### src/rtl/matrix_loader.sv
// Reads a size word plus two N x N matrices from a 2-cycle-latency RAM into
// register arrays, then streams (A[i], B[i]) pairs over a valid/ready handshake.
module matrix_loader #(
  parameter int DATA_W = 8,
  parameter int MAX_N  = 5,
  parameter int ADDR_W = 8
) (
  input  logic              clk,
  input  logic              rst_n,
  input  logic              start,
  output logic              busy,
  output logic              done,
  output logic              err,
  output logic [DATA_W-1:0] size,
  output logic [ADDR_W-1:0] mem_addr,
  output logic              mem_rden,
  input  logic [DATA_W-1:0] mem_q,
  output logic              out_valid,
  input  logic              out_ready,
  output logic [DATA_W-1:0] out_a,
  output logic [DATA_W-1:0] out_b,
  output logic [4:0]        out_idx,
  output logic              out_last
);
  localparam int DEPTH = MAX_N * MAX_N;

  typedef enum logic [1:0] {IDLE, RD_SIZE, LOAD, STREAM} state_t;
  state_t state, state_next;

  logic              busy_next, done_next, err_next, rden_next, valid_next;
  logic              size_wait, size_wait_next;
  logic              p1_valid, p1_valid_next;
  logic [ADDR_W-1:0] p1_addr, p1_addr_next;
  logic [ADDR_W-1:0] addr_next;
  logic [DATA_W-1:0] size_next;
  logic [4:0]        idx_next;
  logic [ADDR_W-1:0] nn, total, a_off, b_off;
  logic              cap_a, cap_last, wr_a, wr_b;
  logic [DEPTH-1:0]  sel_a, sel_b;
  logic [DATA_W-1:0] a_mem [DEPTH];
  logic [DATA_W-1:0] b_mem [DEPTH];

  // Address arithmetic kept in ADDR_W bits; 2*N*N is at most 50 for N<=5.
  assign nn    = ADDR_W'(size) * ADDR_W'(size);
  assign total = nn + nn;
  assign a_off = p1_addr - ADDR_W'(1);
  assign b_off = p1_addr - nn - ADDR_W'(1);

  assign cap_a    = (p1_addr <= nn);
  assign cap_last = p1_valid && (p1_addr == total);
  assign wr_a     = (state == LOAD) && p1_valid && cap_a;
  assign wr_b     = (state == LOAD) && p1_valid && !cap_a;

  for (genvar gi = 0; gi < DEPTH; gi++) begin : g_sel
    assign sel_a[gi] = wr_a && (a_off == ADDR_W'(gi));
    assign sel_b[gi] = wr_b && (b_off == ADDR_W'(gi));
  end

  // Element storage needs no reset: STREAM is only reached after a full load.
  always_ff @(posedge clk) begin
    for (int k = 0; k < DEPTH; k++) begin
      if (sel_a[k]) a_mem[k] <= mem_q;
      if (sel_b[k]) b_mem[k] <= mem_q;
    end
  end

  assign out_a    = out_valid ? a_mem[out_idx] : '0;
  assign out_b    = out_valid ? b_mem[out_idx] : '0;
  assign out_last = out_valid && (ADDR_W'(out_idx) == nn - ADDR_W'(1));

  always_comb begin
    state_next     = state;
    busy_next      = busy;
    done_next      = 1'b0;
    err_next       = 1'b0;
    size_next      = size;
    addr_next      = mem_addr;
    rden_next      = mem_rden;
    valid_next     = out_valid;
    idx_next       = out_idx;
    size_wait_next = 1'b0;
    p1_valid_next  = 1'b0;
    p1_addr_next   = p1_addr;
    case (state)
      IDLE: begin
        if (start) begin
          addr_next      = '0;
          rden_next      = 1'b1;
          busy_next      = 1'b1;
          size_wait_next = 1'b1;
          state_next     = RD_SIZE;
        end
      end
      RD_SIZE: begin
        // First cycle only waits out the RAM latency for address 0.
        if (!size_wait) begin
          size_next = mem_q;
          if (mem_q == '0 || mem_q > DATA_W'(MAX_N)) begin
            err_next   = 1'b1;
            busy_next  = 1'b0;
            rden_next  = 1'b0;
            state_next = IDLE;
          end else begin
            addr_next  = ADDR_W'(1);
            state_next = LOAD;
          end
        end
      end
      LOAD: begin
        if (mem_rden) begin
          p1_valid_next = 1'b1;
          p1_addr_next  = mem_addr;
          if (mem_addr == total) rden_next = 1'b0;
          else                   addr_next = mem_addr + ADDR_W'(1);
        end
        // Stream starts on the very edge that captures B[N*N-1].
        if (cap_last) begin
          state_next = STREAM;
          valid_next = 1'b1;
          idx_next   = '0;
        end
      end
      STREAM: begin
        if (out_ready) begin
          if (out_last) begin
            valid_next = 1'b0;
            done_next  = 1'b1;
            busy_next  = 1'b0;
            idx_next   = '0;
            state_next = IDLE;
          end else begin
            idx_next = out_idx + 5'd1;
          end
        end
      end
      default: state_next = IDLE;
    endcase
  end

  always_ff @(posedge clk or negedge rst_n) begin
    if (!rst_n) begin
      state     <= IDLE;
      busy      <= 1'b0;
      done      <= 1'b0;
      err       <= 1'b0;
      size      <= '0;
      mem_addr  <= '0;
      mem_rden  <= 1'b0;
      out_valid <= 1'b0;
      out_idx   <= '0;
      size_wait <= 1'b0;
      p1_valid  <= 1'b0;
      p1_addr   <= '0;
    end else begin
      state     <= state_next;
      busy      <= busy_next;
      done      <= done_next;
      err       <= err_next;
      size      <= size_next;
      mem_addr  <= addr_next;
      mem_rden  <= rden_next;
      out_valid <= valid_next;
      out_idx   <= idx_next;
      size_wait <= size_wait_next;
      p1_valid  <= p1_valid_next;
      p1_addr   <= p1_addr_next;
    end
  end
endmodule

### config.mk
export PLATFORM = asap7
export DESIGN_NAME = matrix_loader
export DESIGN_NICKNAME = d
export VERILOG_FILES = /design/src/rtl/matrix_loader.sv
export SDC_FILE = /design/constraint.sdc
export NUM_CORES = 1
export LEC_CHECK = 0
export BUFFER_PORTS_ARGS = -buffer_cell BUFx3_ASAP7_75t_R
export CAP_MARGIN = 20
export CORE_MARGIN = 2
export CORE_UTILIZATION = 40
export CORNER = TC
export DETAILED_ROUTE_END_ITERATION = 6
export PLACE_DENSITY_LB_ADDON = 0.12
export REMOVE_ABC_BUFFERS = 1
export SYNTH_ARGS = -nofsm -noshare
export SYNTH_HDL_FRONTEND = slang
export SYNTH_SLANG_ARGS = --single-unit
### constraint.sdc
# times in ps, capacitances in fF
create_clock -name clk -period 980 [get_ports clk]
set_input_delay 0 -clock clk [delete_from_list [all_inputs] [get_ports clk]]
set_output_delay 0 -clock clk [all_outputs]
set_load 1 [all_outputs]
### asap7_excerpts/config.mk
# Excerpt of asap7/config.mk
# A value set with ?= is a default, which the design's own settings replace.
export DONT_USE_CELLS          = *x1p*_ASAP7* *xp*_ASAP7*
export DONT_USE_CELLS          += SDF* ICG*
export IO_PLACER_H             ?= M4
export IO_PLACER_V             ?= M5
export PLACE_DENSITY ?= 0.60
export MIN_ROUTING_LAYER       ?= M2
export MIN_CLK_ROUTING_LAYER   ?= M4
export MAX_ROUTING_LAYER       ?= M7
### asap7_excerpts/tech.lef
# Excerpt of asap7/lef/asap7_tech_1x_201209.lef
LAYER M1
  TYPE ROUTING ;
  DIRECTION VERTICAL ;
  PITCH 0.036 ;
  WIDTH 0.018 ;
END M1
LAYER M2
  TYPE ROUTING ;
  DIRECTION HORIZONTAL ;
  WIDTH 0.018 ;
  PITCH 0.045 0.036 ;
END M2
LAYER M3
  TYPE ROUTING ;
  DIRECTION VERTICAL ;
  PITCH 0.036 ;
  WIDTH 0.018 ;
END M3
LAYER M4
  TYPE ROUTING ;
  DIRECTION HORIZONTAL ;
  PITCH 0.048 ;
  WIDTH 0.024 ;
END M4
LAYER M5
  TYPE ROUTING ;
  DIRECTION VERTICAL ;
  PITCH 0.048 ;
  WIDTH 0.024 ;
END M5
LAYER M6
  TYPE ROUTING ;
  DIRECTION HORIZONTAL ;
  PITCH 0.064 ;
  WIDTH 0.032 ;
END M6
LAYER M7
  TYPE ROUTING ;
  DIRECTION VERTICAL ;
  PITCH 0.064 ;
  WIDTH 0.032 ;
  TYPE ROUTING ;
  DIRECTION VERTICAL ;
END M7
# Excerpt of asap7/lef/asap7sc7p5t_28_R_1x_220121a.lef
SITE asap7sc7p5t
  CLASS CORE ;
  SIZE 0.054 BY 0.270 ;
END asap7sc7p5t
### asap7_excerpts/setRC.tcl
# Excerpt of asap7/setRC.tcl
# Resistance in kohm and capacitance in fF, per um of wire. Final timing uses extracted values instead.
set_layer_rc -layer M2 -resistance 4.62311E-02 -capacitance 1.84542E-01
set_layer_rc -layer M3 -resistance 3.63251E-02 -capacitance 1.53955E-01
set_layer_rc -layer M4 -resistance 2.03083E-02 -capacitance 1.89434E-01
set_layer_rc -layer M5 -resistance 1.93005E-02 -capacitance 1.71593E-01
set_layer_rc -layer M6 -resistance 1.18619E-02 -capacitance 1.76146E-01
set_layer_rc -layer M7 -resistance 1.25311E-02 -capacitance 1.47030E-01
set_wire_rc -signal -resistance 3.23151E-02 -capacitance 1.73323E-01
set_wire_rc -clock -resistance 5.13971E-02 -capacitance 1.44549E-01
### asap7_excerpts/cells.lib
/* An excerpt, not the whole library; the values are those that the flow read. It holds, for a
   selection of cell families, the type with the most total area after synthesis of run 1. Some
   cells of the worst setup path after layout of run 1 are included. Delay tables are given for some
   arcs of that path. Of an arc's conditions, only those that set its delay on the path are kept.
   Further tables are examples, with their first few index points only. Units and nominal
   conditions, the same in each file, are given once. Everything else is left out. */
/* asap7/lib/NLDM/asap7sc7p5t_AO_RVT_TT_nldm_211120.lib.gz */
library (asap7sc7p5t_AO_RVT_TT_nldm_211120) {
  delay_model : table_lookup;
  capacitive_load_unit (1,ff);
  leakage_power_unit : "1pW";
  time_unit : "1ps";
  voltage_unit : "1V";
  nom_temperature : 25;
  nom_voltage : 0.7;
  operating_conditions (PVT_0P7V_25C) {
    process : 1;
    temperature : 25;
    voltage : 0.7;
  }
  cell (AO21x1_ASAP7_75t_R) {
    area : 0.08748;
    leakage_power () {
      value : 121.333;
    }
    pin (Y) {
      direction : output;
      function : "(A1 * A2) + (B)";
      max_capacitance : 46.08;
    }
    pin (A1) {
      direction : input;
      capacitance : 0.556025;
    }
    pin (A2) {
      direction : input;
      capacitance : 0.57002;
    }
    pin (B) {
      direction : input;
      capacitance : 0.570737;
    }
  }
}
/* asap7/lib/NLDM/asap7sc7p5t_OA_RVT_TT_nldm_211120.lib.gz */
library (asap7sc7p5t_OA_RVT_TT_nldm_211120) {
  cell (OA21x2_ASAP7_75t_R) {
    area : 0.10206;
    leakage_power () {
      value : 177.822;
    }
    pin (Y) {
      direction : output;
      function : "(A1 * B) + (A2 * B)";
      max_capacitance : 92.16;
    }
    pin (A1) {
      direction : input;
      capacitance : 0.554684;
    }
    pin (A2) {
      direction : input;
      capacitance : 0.584891;
    }
    pin (B) {
      direction : input;
      capacitance : 0.572654;
    }
  }
}
/* asap7/lib/NLDM/asap7sc7p5t_SEQ_RVT_TT_nldm_220123.lib */
library (asap7sc7p5t_SEQ_RVT_TT_nldm_220123) {
  power_lut_template (passive_power_template_7x1) {
    variable_1 : input_transition_time;
  }
  cell (DFFHQNx1_ASAP7_75t_R) {
    area : 0.2916;
    leakage_power () {
      value : 229.737;
    }
    pin (QN) {
      direction : output;
      function : "IQN";
      max_capacitance : 46.08;
    }
    pin (CLK) {
      direction : input;
      capacitance : 0.474736;
      internal_power () {
        when : "(!D * !QN)";
        fall_power (passive_power_template_7x1) {
          index_1 ("5, 10, 20");
          values ( \
            "0.573837, 0.570405, 0.564506" \
          );
        }
      }
    }
    pin (D) {
      direction : input;
      capacitance : 0.558822;
    }
    ff (IQN,IQNN) {
      clocked_on : "CLK";
      next_state : "!D";
    }
  }
}
/* asap7/lib/NLDM/asap7sc7p5t_SIMPLE_RVT_TT_nldm_211120.lib.gz */
library (asap7sc7p5t_SIMPLE_RVT_TT_nldm_211120) {
  lu_table_template (delay_template_7x7_x1) {
    variable_1 : input_net_transition;
    variable_2 : total_output_net_capacitance;
  }
  cell (AND3x1_ASAP7_75t_R) {
    area : 0.08748;
    leakage_power () {
      value : 100.76;
    }
    pin (Y) {
      direction : output;
      function : "(A * B * C)";
      max_capacitance : 46.08;
    }
    pin (A) {
      direction : input;
      capacitance : 0.589755;
    }
    pin (B) {
      direction : input;
      capacitance : 0.553015;
    }
    pin (C) {
      direction : input;
      capacitance : 0.55229;
    }
  }
  cell (FAx1_ASAP7_75t_R) {
    area : 0.20412;
    pin (CON) {
      direction : output;
      function : "(!A * !B) + (!A * !CI) + (!B * !CI)";
      max_capacitance : 46.08;
      timing () {
        related_pin : "B";
        timing_sense : negative_unate;
        timing_type : combinational;
        when : "(!A * CI)";
        cell_rise (delay_template_7x7_x1) {
          index_1 ("5, 10, 20, 40, 80, 160, 320");
          index_2 ("0.72, 1.44, 2.88, 5.76, 11.52, 23.04, 46.08");
          values ( \
            "20.7294, 26.5292, 37.8687, 60.2859, 104.902, 193.974, 371.953", \
            "22.0323, 27.8644, 39.2851, 61.7625, 106.419, 195.523, 373.518", \
            "25.1712, 31.0582, 42.4856, 65.0766, 109.92, 198.8, 376.758", \
            "31.3969, 37.3889, 48.8179, 71.462, 115.987, 204.983, 383.017", \
            "40.8673, 48.7859, 62.1696, 84.9943, 129.449, 218.753, 396.811", \
            "53.9354, 64.2032, 82.0379, 110.416, 156.685, 245.6, 424.186", \
            "71.8345, 85.1595, 108.977, 146.849, 206.758, 299.772, 477.498" \
          );
        }
      }
    }
    pin (SN) {
      direction : output;
      function : "(A * B * !CI) + (A * !B * CI) + (!A * B * CI) + (!A * !B * !CI)";
      max_capacitance : 46.08;
    }
    pin (A) {
      direction : input;
      capacitance : 1.82696;
    }
    pin (B) {
      direction : input;
      capacitance : 1.99671;
    }
    pin (CI) {
      direction : input;
      capacitance : 1.49446;
    }
  }
  cell (NAND2x1_ASAP7_75t_R) {
    area : 0.08748;
    leakage_power () {
      value : 91.2355;
    }
    pin (Y) {
      direction : output;
      function : "(!A) + (!B)";
      max_capacitance : 46.08;
    }
    pin (A) {
      direction : input;
      capacitance : 0.990183;
    }
    pin (B) {
      direction : input;
      capacitance : 0.990331;
    }
  }
  cell (NOR2x1_ASAP7_75t_R) {
    area : 0.08748;
    pin (Y) {
      direction : output;
      function : "(!A * !B)";
      max_capacitance : 46.08;
      timing () {
        related_pin : "B";
        timing_sense : negative_unate;
        timing_type : combinational;
        cell_fall (delay_template_7x7_x1) {
          index_1 ("5, 10, 20, 40, 80, 160, 320");
          index_2 ("0.72, 1.44, 2.88, 5.76, 11.52, 23.04, 46.08");
          values ( \
            "7.43746, 9.9339, 14.7059, 24.0768, 42.7838, 80.1094, 154.764", \
            "9.06089, 11.5417, 16.4448, 25.7787, 44.5342, 81.8424, 156.466", \
            "11.6821, 14.8341, 19.867, 29.299, 48.0189, 85.2409, 159.968", \
            "15.2783, 19.5744, 26.2043, 36.3938, 55.0684, 92.5107, 166.811", \
            "20.1884, 25.9605, 35.1044, 48.7026, 69.7167, 107.044, 181.205", \
            "26.9752, 34.8514, 47.2917, 66.0905, 94.0984, 135.964, 210.14", \
            "36.3657, 47.0843, 63.6853, 89.4632, 127.108, 184.665, 268.804" \
          );
        }
      }
    }
    pin (A) {
      direction : input;
      capacitance : 1.00136;
    }
    pin (B) {
      direction : input;
      capacitance : 1.01718;
    }
  }
}
After elaboration in Yosys (flattened, before gate mapping)
Memories as Yosys holds them, arrays and structs flattened.
Index checks and enable logic that the tools add are counted.
- register bits after elaboration: 38
- bits in writable memories: 400
- input port bits: 12
- output and inout bits: 43
- logic and storage cells: 492
- memories kept: 2
- $add $sub $neg: 7
- multipliers: 1
- $lt $le $gt $ge: 2
- equality and inequality tests: 63
- multiplexer cells: 284
- bitwise logic cells: 1
- reduce and logical (&&, ||, !) cells: 120
- memory list (name ; words ; width ; read ports ; clocked after memory_dff ; wr ports ; RTL line ; RTL):
    a_mem ; 25 ; 8 ; 1 ; 0 ; 1 ; 40 ; logic [DATA_W-1:0] a_mem [DEPTH];
    b_mem ; 25 ; 8 ; 1 ; 0 ; 1 ; 41 ; logic [DATA_W-1:0] b_mem [DEPTH];
- operator list (cell ; count):
    2-to-1 mux 8 bit ; 55
    OR reduction 8 bit ; 48
    2-to-1 mux 5 bit ; 51
    2-to-1 mux 1 bit ; 166
    == test 8 x 5 -> 1 bit (second input constant) ; 18
    == test 8 x 4 -> 1 bit (second input constant) ; 16
    == test 8 x 3 -> 1 bit (second input constant) ; 8
    logical AND 1 bit ; 55
    == test 8 x 2 -> 1 bit (second input constant) ; 4
    logical NOT 8 bit ; 3
    one-hot mux 8 bit (3 select lines) ; 1
    subtractor 8 x 1 -> 8 bit (second input constant) ; 3
    != test 2 bit (second input constant) ; 9
    == test 8 x 1 -> 1 bit (second input constant) ; 2
    == test 8 bit ; 2
    2-to-1 mux 2 bit ; 6
    AND reduction 6 bit ; 2
    one-hot mux 5 bit (2 select lines) ; 1
    adder 8 x 1 -> 8 bit (second input constant) ; 1
    adder 8 bit ; 1
    == test 5 x 8 -> 1 bit ; 1
    greater-than comparator 8 x 3 -> 1 bit (second input constant) ; 1
    <= comparator 8 bit ; 1
    multiplier 8 x 8 -> 8 bit ; 1
    17 further kinds ; 22

Logic depth before layout (Yosys ltp)
Gate-level depths: netlist of run 1.
- word-level depth: 32
- depth in mapped cells: 19
- depth with buffers taken out: 15

Least setup slack after synthesis of run 1
No wires, ideal clock.
- path type: reg2reg
- start point: register size[0]
- end point: memory a_mem[16][6]
- library setup time: 18.0 ps
- arrival: 776.1 ps
- required time: 962.0 ps
- path slack: 185.9 ps
- stages on the path, launching flop included: 20
- path buffers: 6
- period minus slack after synthesis: 794.1 ps
- cells stage by stage: DFFASRHQNx1 -> BUFx6f -> BUFx2 -> NOR2x1 -> FAx1 -> FAx1 -> XOR2x2 -> FAx1 -> BUFx2 -> XOR2x2 -> NOR2x1 -> OA211x2 -> OR4x1 -> OA21x2 -> BUFx4f -> BUFx3 -> AO211x2 -> BUFx3 -> NAND2x1 -> OA21x2
- word-level cells in the longest chain between the ends: 31
- elaborated cells on any way between the ends: 173
- classes of those cells: 1 x mul; 1 x order compare; 121 x mux; 50 x reduce/logical
- ends and longest elaborated chain (element ; RTL line ; RTL):
    start, declared ; 14 ; output logic [DATA_W-1:0] size,
    start signal, assigned ; 159 ; size <= size_next;
    multiplier 8 x 8 -> 8 bit * ; 44 ; assign nn = ADDR_W'(size) * ADDR_W'(size);
    <= comparator 8 bit * ; 49 ; assign cap_a = (p1_addr <= nn);
    logical AND 1 bit * ; 51 ; assign wr_a = (state == LOAD) && p1_valid && cap_a;
    logical AND 1 bit ; 55 ; assign sel_a[gi] = wr_a && (a_off == ADDR_W'(gi));
    2-to-1 mux 1 bit ; 62 ; if (sel_a[k]) a_mem[k] <= mem_q;
    2-to-1 mux 1 bit (implied by the code) ; 62 ;
    OR reduction 8 bit (no line) ; -- ;
    2-to-1 mux 5 bit (no line) / 2-to-1 mux 1 bit (equally long branches) (24 in a row) ; -- ;
    end, declared ; 40 ;
Mark *: on every way between the ends. The rest lies on a longest branch, timed or not.

Worst setup path in the final report of run 1
- start point: register size[3]
- end point: memory b_mem[22][0]
- word-level cells in the longest chain between the ends: 32
- elaborated cells on any way between the ends: 201
- classes of those cells: 2 x add/sub; 1 x mul; 1 x order compare; 24 x eq/ne; 121 x mux; 52 x reduce/logical
- ends and longest elaborated chain (element ; RTL line ; RTL):
    multiplier 8 x 8 -> 8 bit * ; 44 ;
    subtractor 8 bit / <= comparator 8 bit (equally long branches) ; 47, 49 ;
    subtractor 8 x 1 -> 8 bit / logical NOT 1 bit (equally long branches) ; 47, 52 ;
    == test 8 x 1 -> 1 bit / logical AND 1 bit (equally long branches) ; 56, 52 ;
    logical AND 1 bit ; 56 ; assign sel_b[gi] = wr_b && (b_off == ADDR_W'(gi));
    2-to-1 mux 1 bit ; 63 ; if (sel_b[k]) b_mem[k] <= mem_q;
    2-to-1 mux 1 bit (implied by the code) ; 63 ;
    OR reduction 8 bit (no line) ; -- ;
    2-to-1 mux 5 bit (no line) / 2-to-1 mux 1 bit (equally long branches) (24 in a row) ; -- ;
    end, declared ; 41 ;
Marked as above.

The excerpt's cells in the synthesized netlist of run 1
- cells by type (library cell ; count ; area of all instances (µm²)):
    DFFHQNx1 ; 400 ; 116.640
    NAND2x1 ; 329 ; 28.781
    OA21x2 ; 241 ; 24.596
    AO21x1 ; 255 ; 22.307
    AND3x1 ; 230 ; 20.120
    FAx1 ; 7 ; 1.429
    NOR2x1 ; 15 ; 1.312
    other types (36) ; 1213 ; 119.264
    all cells ; 2690 ; 334.451

Worst setup path after layout of run 1, arc by arc
Extracted parasitics: loads include the wires, and delays are computed at the effective capacitance, not at the whole load.
- path type: reg2reg
- clock arrival at the launching flip-flop: 102.5 ps
- arc by arc (library cell ; pins ; edges ; wire delay to the input (ps) ; input slew (ps) ; fanout ; load capacitance (fF) ; arc delay (ps)):
    DFFASRHQNx1 ; CLK -> QN ; rise -> fall ; 0.0 ; 16.8 ; 7 ; 7.73 ; 91.8
    INVx3 ; A -> Y ; fall -> rise ; 0.5 ; 71.8 ; 7 ; 6.34 ; 30.7
    FAx1 ; A -> SN ; rise -> fall ; 0.7 ; 37.1 ; 1 ; 2.11 ; 72.4
    FAx1 ; B -> SN ; fall -> fall ; 0.2 ; 66.5 ; 5 ; 4.87 ; 132.2
    XOR2x2 ; A -> Y ; fall -> fall ; 0.5 ; 144.7 ; 1 ; 2.08 ; 60.1
    FAx1 ; B -> CON ; fall -> rise ; 0.2 ; 18.0 ; 1 ; 1.00 ; 26.9
    FAx1 ; CON -> SN ; rise -> fall ; 0.0 ; 38.3 ; 1 ; 0.69 ; 17.7
    BUFx3 ; A -> Y ; fall -> fall ; 0.1 ; 25.8 ; 8 ; 6.23 ; 30.1
    XOR2x2 ; B -> Y ; fall -> rise ; 0.6 ; 19.5 ; 2 ; 2.17 ; 39.4
    NOR2x1 ; B -> Y ; rise -> fall ; 0.1 ; 17.0 ; 2 ; 1.15 ; 12.6
    OA211x2 ; C -> Y ; fall -> fall ; 0.1 ; 22.8 ; 1 ; 0.64 ; 40.9
    OR4x1 ; C -> Y ; fall -> fall ; 0.0 ; 12.8 ; 2 ; 2.21 ; 45.0
    OA21x2 ; B -> Y ; fall -> fall ; 0.3 ; 25.1 ; 2 ; 1.25 ; 23.5
    BUFx3 ; A -> Y ; fall -> fall ; 0.1 ; 10.9 ; 27 ; 25.74 ; 42.0
    OA211x2 ; A2 -> Y ; fall -> fall ; 0.8 ; 70.2 ; 54 ; 46.84 ; 123.1
    NAND2x1 ; A -> Y ; fall -> rise ; 13.7 ; 187.7 ; 8 ; 5.49 ; 83.7
    AO21x1 ; A2 -> Y ; rise -> rise ; 0.3 ; 95.1 ; 1 ; 0.80 ; 32.5
- arrival: 1025.3 ps
- required time: 1063.3 ps
- path slack: 38.0 ps

==> flow_summary.ini, run 1 <==
[run_status]
outcome = finished with violations
violations = hold timing

[clock_network]
clk_pin_slew_worst_paths_ps = 17
clock_path_buffers = 3
ctsHtreeMaxLevel = 1
clk_latency_ps = 103
cts-root-buf = BUFx8
cts.sinks = 438
cts_tree = done
numCtsBuffers = 27

[setup_path]
timing.rr.start = size[3]
slowest_stage = FAx1
r2r_setup_slack_ps = 38
path_class = flip-flop to flip-flop
reg2reg_to = b_mem[22][0]
rr_worst_depth = 15
crit_top_cell = FAx1
start_kind = flip-flop
cp.required_ps = 1063
slowest_delay_ps = 132
critPathLaunch = size[3]
worst_ep_arrival_time_ps = 1025
worstPathCellList = INVx3 -> FAx1 -> FAx1 -> XOR2x2 -> FAx1 -> BUFx3 -> XOR2x2 -> NOR2x1 -> OA211x2 -> OR4x1 -> OA21x2 -> BUFx3 -> OA211x2 -> NAND2x1 -> AO21x1
endpoint_kind = flip-flop
cp_max_fo = 54

[yosys]
synth_warnings = 15
synth_cell_types = 43
syn_inst = 2690
synth_ff_type = DFFHQNx1
syn_area_um2 = 334
avgSynthCellArea_um2 = 0.124
ys_seq_area_frac = 0.392
synth_seq_cells = 438
async_flop_share = 0.0868

[min_path]
worstHoldStart = mem_q[4]
hold_depth = 4
holdPathEnd = err
hold_path.class = input port to flip-flop

[floorplanning]
die_h_um = 32.9
start_util = 0.405
die_area_um2 = 1080
die_w_um = 32.9
pin_count = 55
fp-row-count = 106
core_um2 = 825

[power]
swShare = 0.418
leakage_uw = 0.318
power_frac_clock = 0.168
power.density_nw_per_um2 = 7110
ir_drop_uv = 3040
seq_power_share = 0.290
power.share.combinational = 0.542
power_uw = 2460
switching_power_uw = 1030
power.internal_uw = 1430

[flow_run]
cap_violations = 0

[routing]
wl_m2_um = 3670
ant_nets = 0
vias = 24000
drcViolationCount = 0
wl_m3_um = 3980
firstDrtPassIters = 4
vias_per_cell = 8.22
routed_wirelength_um = 8500
drt_iter0_markers = 590
routed-wl-m4_um = 726
wl_per_cell_um = 2.90

[place]
globalplace.congestion = 0.567
placed_cells = 2844
dp_hpwl_um = 5210
portBuffers = 54

[finish]
nNetsFinal = 2661
syn_to_final_growth_pct = 3.54
num_antenna_cells = 0
final_cells = 2926
drive_above_1_share = 0.278

[timing]
maxSlewViolCount = 0
slew_headroom = 0.102
setup_violations = 0
hold_ws_ps = -0.222
tightest_slew_ps = 287
fin_crit_sh = 0.961
timing.final.crit_period_ps = 942
hold_viol_final = 1
grt_setup_unrepaired = false
fmax_mhz = 1060
skew_ps = 13.5

[global_routing]
grt_start_max_net_pins = 117
grt_overflow = 0
grt_pass1_vias = 20600
grt_usage = 0.0904
grt_pass1_wl_um = 12400
[metrics by stage]
step	hold slack [ps]	setup TNS, ps	area (um2)	setup slack (ps)	utilization
after floorplan	-21.2	-8924	318	-251	-
final	-0.222	0	346	38.0	0.420
after global placement	20.5	0	333	50.9	0.403
after detailed placement	20.7	0	333	46.6	0.403
after CTS	0.552	0	346	40.8	0.420
after global routing	0.203	0	346	2.08	0.420
[cells by family after synthesis]
kind of cell               synth area share
and+or+nand+nor                       0.234
AOI/OAI and AO/OA                     0.256
buffers and inverters                0.0966
DFF                                   0.392
xor gates and xnor gates             0.0158
adders and majority gates           0.00584
other                              0.000131
[routing by layer]
layer  track usage  up-vias  share of wire
M4          0.0176       89          0.085
M6               0        0              0
M5         0.00980        2          0.014
M1               -     9021              -
M2           0.232    13700           0.43
M3           0.179     1278           0.47
M7               0        -              0
[critical path, delay by kind of cell, from the launching register on]
| family | cells | cell delay (ps) |
|---|---|---|
| buf+inv | 3 | 103 |
| flops | 1 | 92 |
| simple gates | 3 | 141 |
| compound gates | 4 | 220 |
| xor+xnor | 2 | 100 |
| fa+ha+maj | 3 | 249 |
[worst max path at each step]
stage | endpoint | slack [ps] | depth (start not counted)
2_1_floorplan | out_a[1] | -251 | 6
3_3_place_gp | b_mem[14][0] | 51 | 16
3_5_place_dp | b_mem[14][3] | 47 | 15
4_1_cts | b_mem[22][0] | 41 | 15
5_1_grt | b_mem[18][7] | 2 | 16
6_report | b_mem[22][0] | 38 | 15
[layout make-up]
cell class	instances	area, um2
clock buffer	40	10.1
clock inverter	7	0.685
fill	4085	479
inverter	328	14.4
multi-input combinational	1695	171
sequential	438	131
tap	266	7.76
tie	38	1.66
timing repair buffer	114	9.58
[power groups by stage]
stage	combinational, uW	sequential [uW]	clock (uW)
CTS	1330	714	419
floorplan	1050	793	0
global route	1390	717	434
detailed placement	1320	732	0
global placement	1320	732	0
finish	1340	714	414
[registers in the layout, indices dropped and copies added (netlist names), 2 cells and up]
name,flops
a_mem,200
b_mem,200
mem_addr,8
out_idx,5
p1_addr,8
size,8
state,2
[synthesized netlist by cell type (all sizes together), types with 2 or more instances]
cell | number | area, um2
AOI211 | 4 | 0.700
NAND3 | 4 | 0.642
BUF | 228 | 17.9
AO21 | 266 | 23.4
NAND2 | 341 | 30.5
AO211 | 24 | 5.60
NOR3 | 2 | 0.321
OR4 | 61 | 6.23
DFFHQN | 400 | 117
OR3 | 87 | 7.61
XNOR2 | 27 | 4.33
AO221 | 35 | 5.10
AND4 | 25 | 2.61
AND5 | 4 | 0.467
FA | 7 | 1.43
OR5 | 9 | 1.05
XOR2 | 6 | 0.962
AO32 | 17 | 1.98
OAI22 | 11 | 1.60
MAJ | 4 | 0.525
AND3 | 230 | 20.1
NOR2 | 17 | 1.60
AND2 | 54 | 4.72
OA211 | 161 | 18.8
OA21 | 241 | 24.6
INV | 328 | 14.4
AOI21 | 14 | 1.63
OAI21 | 16 | 1.87
OR2 | 26 | 2.27
DFFASRHQN | 38 | 14.4
[timing repair]
| item | 4_1_cts | 5_1_grt |
|---|---|---|
| hold endpoints to repair | 191 | 0 |
| setup buffers | 0 | 0 |
| gates resized for setup | 0 | 0 |
| setup endpoints to repair | 0 | 0 |
| hold buffers | 35 | 0 |
[cells in the final DEF, fill, tap and decap left out, types with 24 or more instances in the layout]
cell           n
AND2x2        54
AND3x1       230
AO211x2       24
AO21x1       255
AO221x1       35
BUFx16f       24
BUFx2         39
BUFx3         77
DFFASRHQNx1   38
DFFHQNx1     400
INVx1        323
NAND2x1      329
OA211x2      161
OA21x2       241
OR2x2         26
OR3x1         87
OR4x1         61
TIEHIx1       38
XNOR2x2       27
(Power assumes the default switching activity.)
==> run 2: changes to the inputs <==
--- a/config.mk
+++ b/config.mk
@@ -12,6 +12,7 @@
 export CORNER = TC
 export DETAILED_ROUTE_END_ITERATION = 6
 export PLACE_DENSITY_LB_ADDON = 0.12
+export RECOVER_POWER = 25
 export REMOVE_ABC_BUFFERS = 1
 export SYNTH_ARGS = -nofsm -noshare
 export SYNTH_HDL_FRONTEND = slang
==> run 2 against run 1 <==
  * Core utilization decreased by 0.074 points
  * Sequential share of layout area increased by 0.067 points
  * Critical endpoint is now b_mem[18][0]
  * Die area unchanged
  * Count of clock-buffer cells in the layout unchanged
  * Combinational power about the same
  * The flow finishes with violations (slew limit)
  * Global-route usage unchanged
  * Non-clock buffer count unchanged
  * Via count decreased by 0.39%
  * Worst hold slack improved by 1.2 ps
  * Setup slack got worse by 0.61 ps
==> flow_summary.ini, run 2 (synthesis gave the netlist of run 1 again) <==
[power]
power.internal_uw = 1430
power.density_nw_per_um2 = 7100
leakage_uw = 0.316
ir_drop_uv = 3050
power_uw = 2450
power.share.combinational = 0.540
switching_power_uw = 1030
swShare = 0.418
power_frac_clock = 0.169
seq_power_share = 0.291

[clock_network]
clk_latency_ps = 103
clk_pin_slew_worst_paths_ps = 17
cts.sinks = 438
ctsHtreeMaxLevel = 1
clock_path_buffers = 3
cts_tree = done
post-cts-setup-buffers = 0
numCtsBuffers = 27
cts-root-buf = BUFx8

[finish]
multiInputGateArea_um2 = 171
syn_to_final_growth_pct = 3.35
nNetsFinal = 2661
final_core_util = 0.419
drive_above_1_share = 0.277
layout_common_cells = 400 x DFFHQNx1, 329 x NAND2x1, 325 x INVx1
num_antenna_cells = 0
regArea_um2 = 131
final_cells = 2926
largestRegisters = a_mem x200, b_mem x200
fillers = 4095
final_common_cell = DFFHQNx1

[place]
portBuffers = 54
globalplace.congestion = 0.567
placed_cells = 2844
dp_hpwl_um = 5210
pre_cts_slack_ps = 46.6

[routing]
routed_wirelength_um = 8490
drcViolationCount = 0
drt_iter0_markers = 637
wl_per_cell_um = 2.90
routed-wl-m4_um = 698
vias = 24000
wl_m3_um = 3980
ant_nets = 0
vias_per_cell = 8.19
wl_m2_um = 3700
firstDrtPassIters = 4

[floorplanning]
start_util = 0.405
die_h_um = 32.9
die_w_um = 32.9
fp-row-count = 106
core_um2 = 825
die_area_um2 = 1080
pin_count = 55

[min_path]
hold_path.class = input port to flip-flop

[global_routing]
grt_usage = 0.0904
grt_overflow = 0
grt_pass1_wl_um = 12400
grt_start_max_net_pins = 117
grt_pass1_vias = 20600
grtUsagem2 = 0.232
grt_use_m4 = 0.0176
gr-max-usage-layer = M2
m3_usage = 0.179

[setup_path]
endpoint = b_mem[18][0]
worst_ep_arrival_time_ps = 1026
endpoint_kind = flip-flop
cp.required_ps = 1064
start_kind = flip-flop
critPathLaunch = size[3]
r2r_setup_slack_ps = 37
rr_worst_depth = 15
cp_max_fo = 54
timing.rr.start = size[3]
path_class = flip-flop to flip-flop
reg2reg_to = b_mem[18][0]

[timing]
slew_headroom = -0.227
timing.final.crit_period_ps = 943
skew_ps = 13.7
setup_violations = 0
finalWorstSetupSlack_ps = 37.4
grt_setup_unrepaired = false
maxSlewViolCount = 100
tightest_slew_ps = 393
fin_crit_sh = 0.962
hold_viol_final = 0
fmax_mhz = 1060

[run_status]
violations = slew limit
outcome = finished with violations

[flow_run]
cap_violations = 0
## run 2: worst min path at each step
stage / startpoint / to / cells past startpoint
global placement: rst_n / size[7] / 1
detailed placement: rst_n / size[7] / 1
global route: mem_q[3] / a_mem[24][3] / 3
floorplan: rst_n / busy / 0
CTS: mem_q[4] / err / 4
finish: mem_q[4] / err / 4
## run 2: metrics by stage
step	hold WS (ps)	area (um2)	TNS (ps)
after floorplan	-21.2	318	-8924
after global placement	20.5	333	0
after detailed placement	20.7	333	0
after CTS	0.552	346	0
after global routing	0.203	346	0
final	0.992	346	0
## run 2: layout make-up
type                            count  area share
Inverter                          328      0.0417
Clock inverter                      7     0.00198
Tap cell                          266      0.0224
Tie cell                           38     0.00481
Clock buffer                       40      0.0291
Multi-Input combinational cell   1695       0.495
Sequential cell                   438       0.379
Timing Repair Buffer              114      0.0261
## run 2: what timing repair did
item,4_1_cts,5_1_grt
endpoints found under the hold margin,191,0
hold buffers,35,0
gates resized for setup,0,0
## run 2: layer usage
metal	up-vias	share of wire
M7	-	0
M6	0	0
M4	100	0.082
M3	1232	0.47
M2	13600	0.44
M5	2	0.013
M1	9021	-
## run 2: critical path, cell delays in order (launching register included)
cell and delay [ps]:
DFFASRHQNx1 92, INVx3 31, FAx1 72, FAx1 132, XOR2x2 60, FAx1 45
BUFx3 30, XOR2x2 39, NOR2x1 12, OA211x2 41, OR4x1 45, OA21x2 23
BUFx3 41, OA211x2 122, NAND2x1 84, AO21x1 33
## run 2: power by group through the flow
stage | Combinational [uW] | Sequential (uW) | Clock (uW)
finish | 1330 | 714 | 415
global route | 1390 | 717 | 434
CTS | 1330 | 714 | 419
detailed placement | 1320 | 732 | 0
global placement | 1320 | 732 | 0
floorplan | 1050 | 793 | 0
==> run 3: changes to the inputs <==
--- a/config.mk
+++ b/config.mk
@@ -8,7 +8,7 @@
 export BUFFER_PORTS_ARGS = -buffer_cell BUFx3_ASAP7_75t_R
 export CAP_MARGIN = 20
 export CORE_MARGIN = 2
-export CORE_UTILIZATION = 40
+export CORE_UTILIZATION = 45
 export CORNER = TC
 export DETAILED_ROUTE_END_ITERATION = 6
 export PLACE_DENSITY_LB_ADDON = 0.12
==> run 3 against run 2 <==
  * The run ends with capacitance limit, slew limit unresolved
  * Sequential power is essentially flat
  * Cell area shrank 0.16%
  * Non-clock buffer count grew 2
  * Setup slack gained 0.85 ps
  * Sequential share of layout area grew 0.063 points
==> flow_summary.ini, run 3 (synthesis gave the netlist of run 1 again) <==
[routing]
drcViolationCount = 0
routed_wirelength_um = 8190
firstDrtPassIters = 4
drt_iter0_markers = 667
ant_nets = 0
wl_per_cell_um = 2.82
vias_per_cell = 8.31
vias = 24200

[global_routing]
grt_overflow = 0
grt_pass1_vias = 20800
grt_pass1_wl_um = 12200
grt_usage = 0.0967
grt_start_max_net_pins = 161

[finish]
drive_above_1_share = 0.277
final_area_um2 = 345
num_antenna_cells = 0
largestRegisters = a_mem x200, b_mem x200
layout_common_cells = 400 x DFFHQNx1, 329 x NAND2x1, 325 x INVx1
nNetsFinal = 2661
final_common_cell = DFFHQNx1
syn_to_final_growth_pct = 3.18

[timing]
timing.final.crit_period_ps = 942
setup_violations = 0
grt_setup_unrepaired = false
tightest_slew_ps = 502
fin_crit_sh = 0.961
skew_ps = 11.7
hold_ws_ps = 3.22
fmax_mhz = 1060
maxSlewViolCount = 110
hold_viol_final = 0
slew_headroom = -0.569

[clock_network]
cts_tree = done
cts-resized-gates = 0
clock_path_buffers = 3
clk_pin_slew_worst_paths_ps = 19
clk_latency_ps = 100
ctsHtreeMaxLevel = 1
post-cts-setup-buffers = 0
numCtsBuffers = 25
cts-root-buf = BUFx8
cts_hold_buffers = 39
cts.sinks = 438

[floorplanning]
die_h_um = 31.3
die_w_um = 31.3
fp-row-count = 100
pin_count = 55
start_util = 0.456
core_um2 = 733
die_area_um2 = 977

[setup_path]
cp.required_ps = 1064
slowest_stage = FAx1
crit_family = adder cells
crit_buf_inv = 3
cp_max_fo = 54
path_class = flip-flop to flip-flop
crit_top_cell = FAx1
start_kind = flip-flop
endpoint_kind = flip-flop
worst_ep_arrival_time_ps = 1026
worstPathCellList = INVx3 -> FAx1 -> FAx1 -> XOR2x2 -> FAx1 -> BUFx3 -> XOR2x2 -> NOR2x1 -> OA211x2 -> OR4x1 -> OA21x2 -> BUFx3 -> OA21x2 -> NAND2x1 -> AO21x2
slowest_delay_ps = 132

[min_path]
hold_path.class = input port to asynchronous set/reset pin

[place]
globalplace.congestion = 0.571
portBuffers = 54
place_area_um2 = 332
dp_hpwl_um = 5060

[power]
ir_drop_uv = 5010
leakage_uw = 0.316
power.density_nw_per_um2 = 7090

[run_status]
violations = capacitance limit, slew limit
outcome = finished with violations

[flow_run]
cap_violations = 1
==> run 3: cell count changes in the layout (fill, tap and decap cells not counted), moves of 2 or more <==
cell     delta
BUFx10      +4
BUFx3       -3
INVx5       -3
BUFx4f      -4
BUFx16f     -2
INVx3       +3
==> run 3: layout make-up <==
cell class | instances | area (um2)
fillers | 3736 | 388
multi-input cells | 1695 | 171
flip-flops and latches | 438 | 131
inverters | 328 | 14.4
clock buffers | 36 | 9.90
repair buffers | 116 | 9.24
well taps | 251 | 7.32
tie cells | 38 | 1.66
clock inverters | 6 | 0.481
==> run 3: worst paths after layout <==
kind / end / start / cells after the start / slack [ps]
setup / recovery: b_mem[9][6] / size[3] / 15 / 38
hold reg to reg: b_mem[14][5] / b_mem[14][5] / 2 / 65
max in group asynchronous: out_idx[4] / rst_n / 6 / 919
setup reg to reg: b_mem[9][6] / size[3] / 15 / 38
hold / removal: size[6] / rst_n / 6 / 3
min in group clk: a_mem[10][3] / mem_q[3] / 5 / 5
==> run 3: metrics by stage <==
| stage | TNS [ps] | total power (uW) | worst slack, ps | utilization | std cells |
|---|---|---|---|---|---|
| 2_1_floorplan | -8924 | 1840 | -251 | - | 2499 |
| 3_3_place_gp | 0 | 2040 | 65.9 | 0.453 | 2827 |
| 3_5_place_dp | 0 | 2050 | 60.3 | 0.453 | 2827 |
| 4_1_cts | 0 | 2450 | 52.2 | 0.471 | 2908 |
| 5_1_grt | 0 | 2520 | 2.38 | 0.471 | 2908 |
| 6_report | 0 | 2450 | 38.2 | 0.471 | 2908 |
==> run 3: power by group <==
part	switching (uW)	leakage, uW	total [uW]	internal, uW
clock network	190	0.0160	405	216
logic	762	0.206	1330	567
registers	65.4	0.0938	711	646
==> run 3: worst min-delay path: cells and delay by family <==
family                 cells  cell delay (ps)
buffers and inverters      6              144
==> run 3: metal layers <==
| metal | wire [um] | vias up | track usage |
|---|---|---|---|
| M3 | 3790 | 1416 | 0.186 |
| M1 | - | 9018 | - |
| M5 | 113 | 0 | 0.0108 |
| M6 | 0 | 0 | 0 |
| M7 | 0 | - | 0 |
| M2 | 3530 | 13700 | 0.257 |
| M4 | 752 | 88 | 0.0166 |
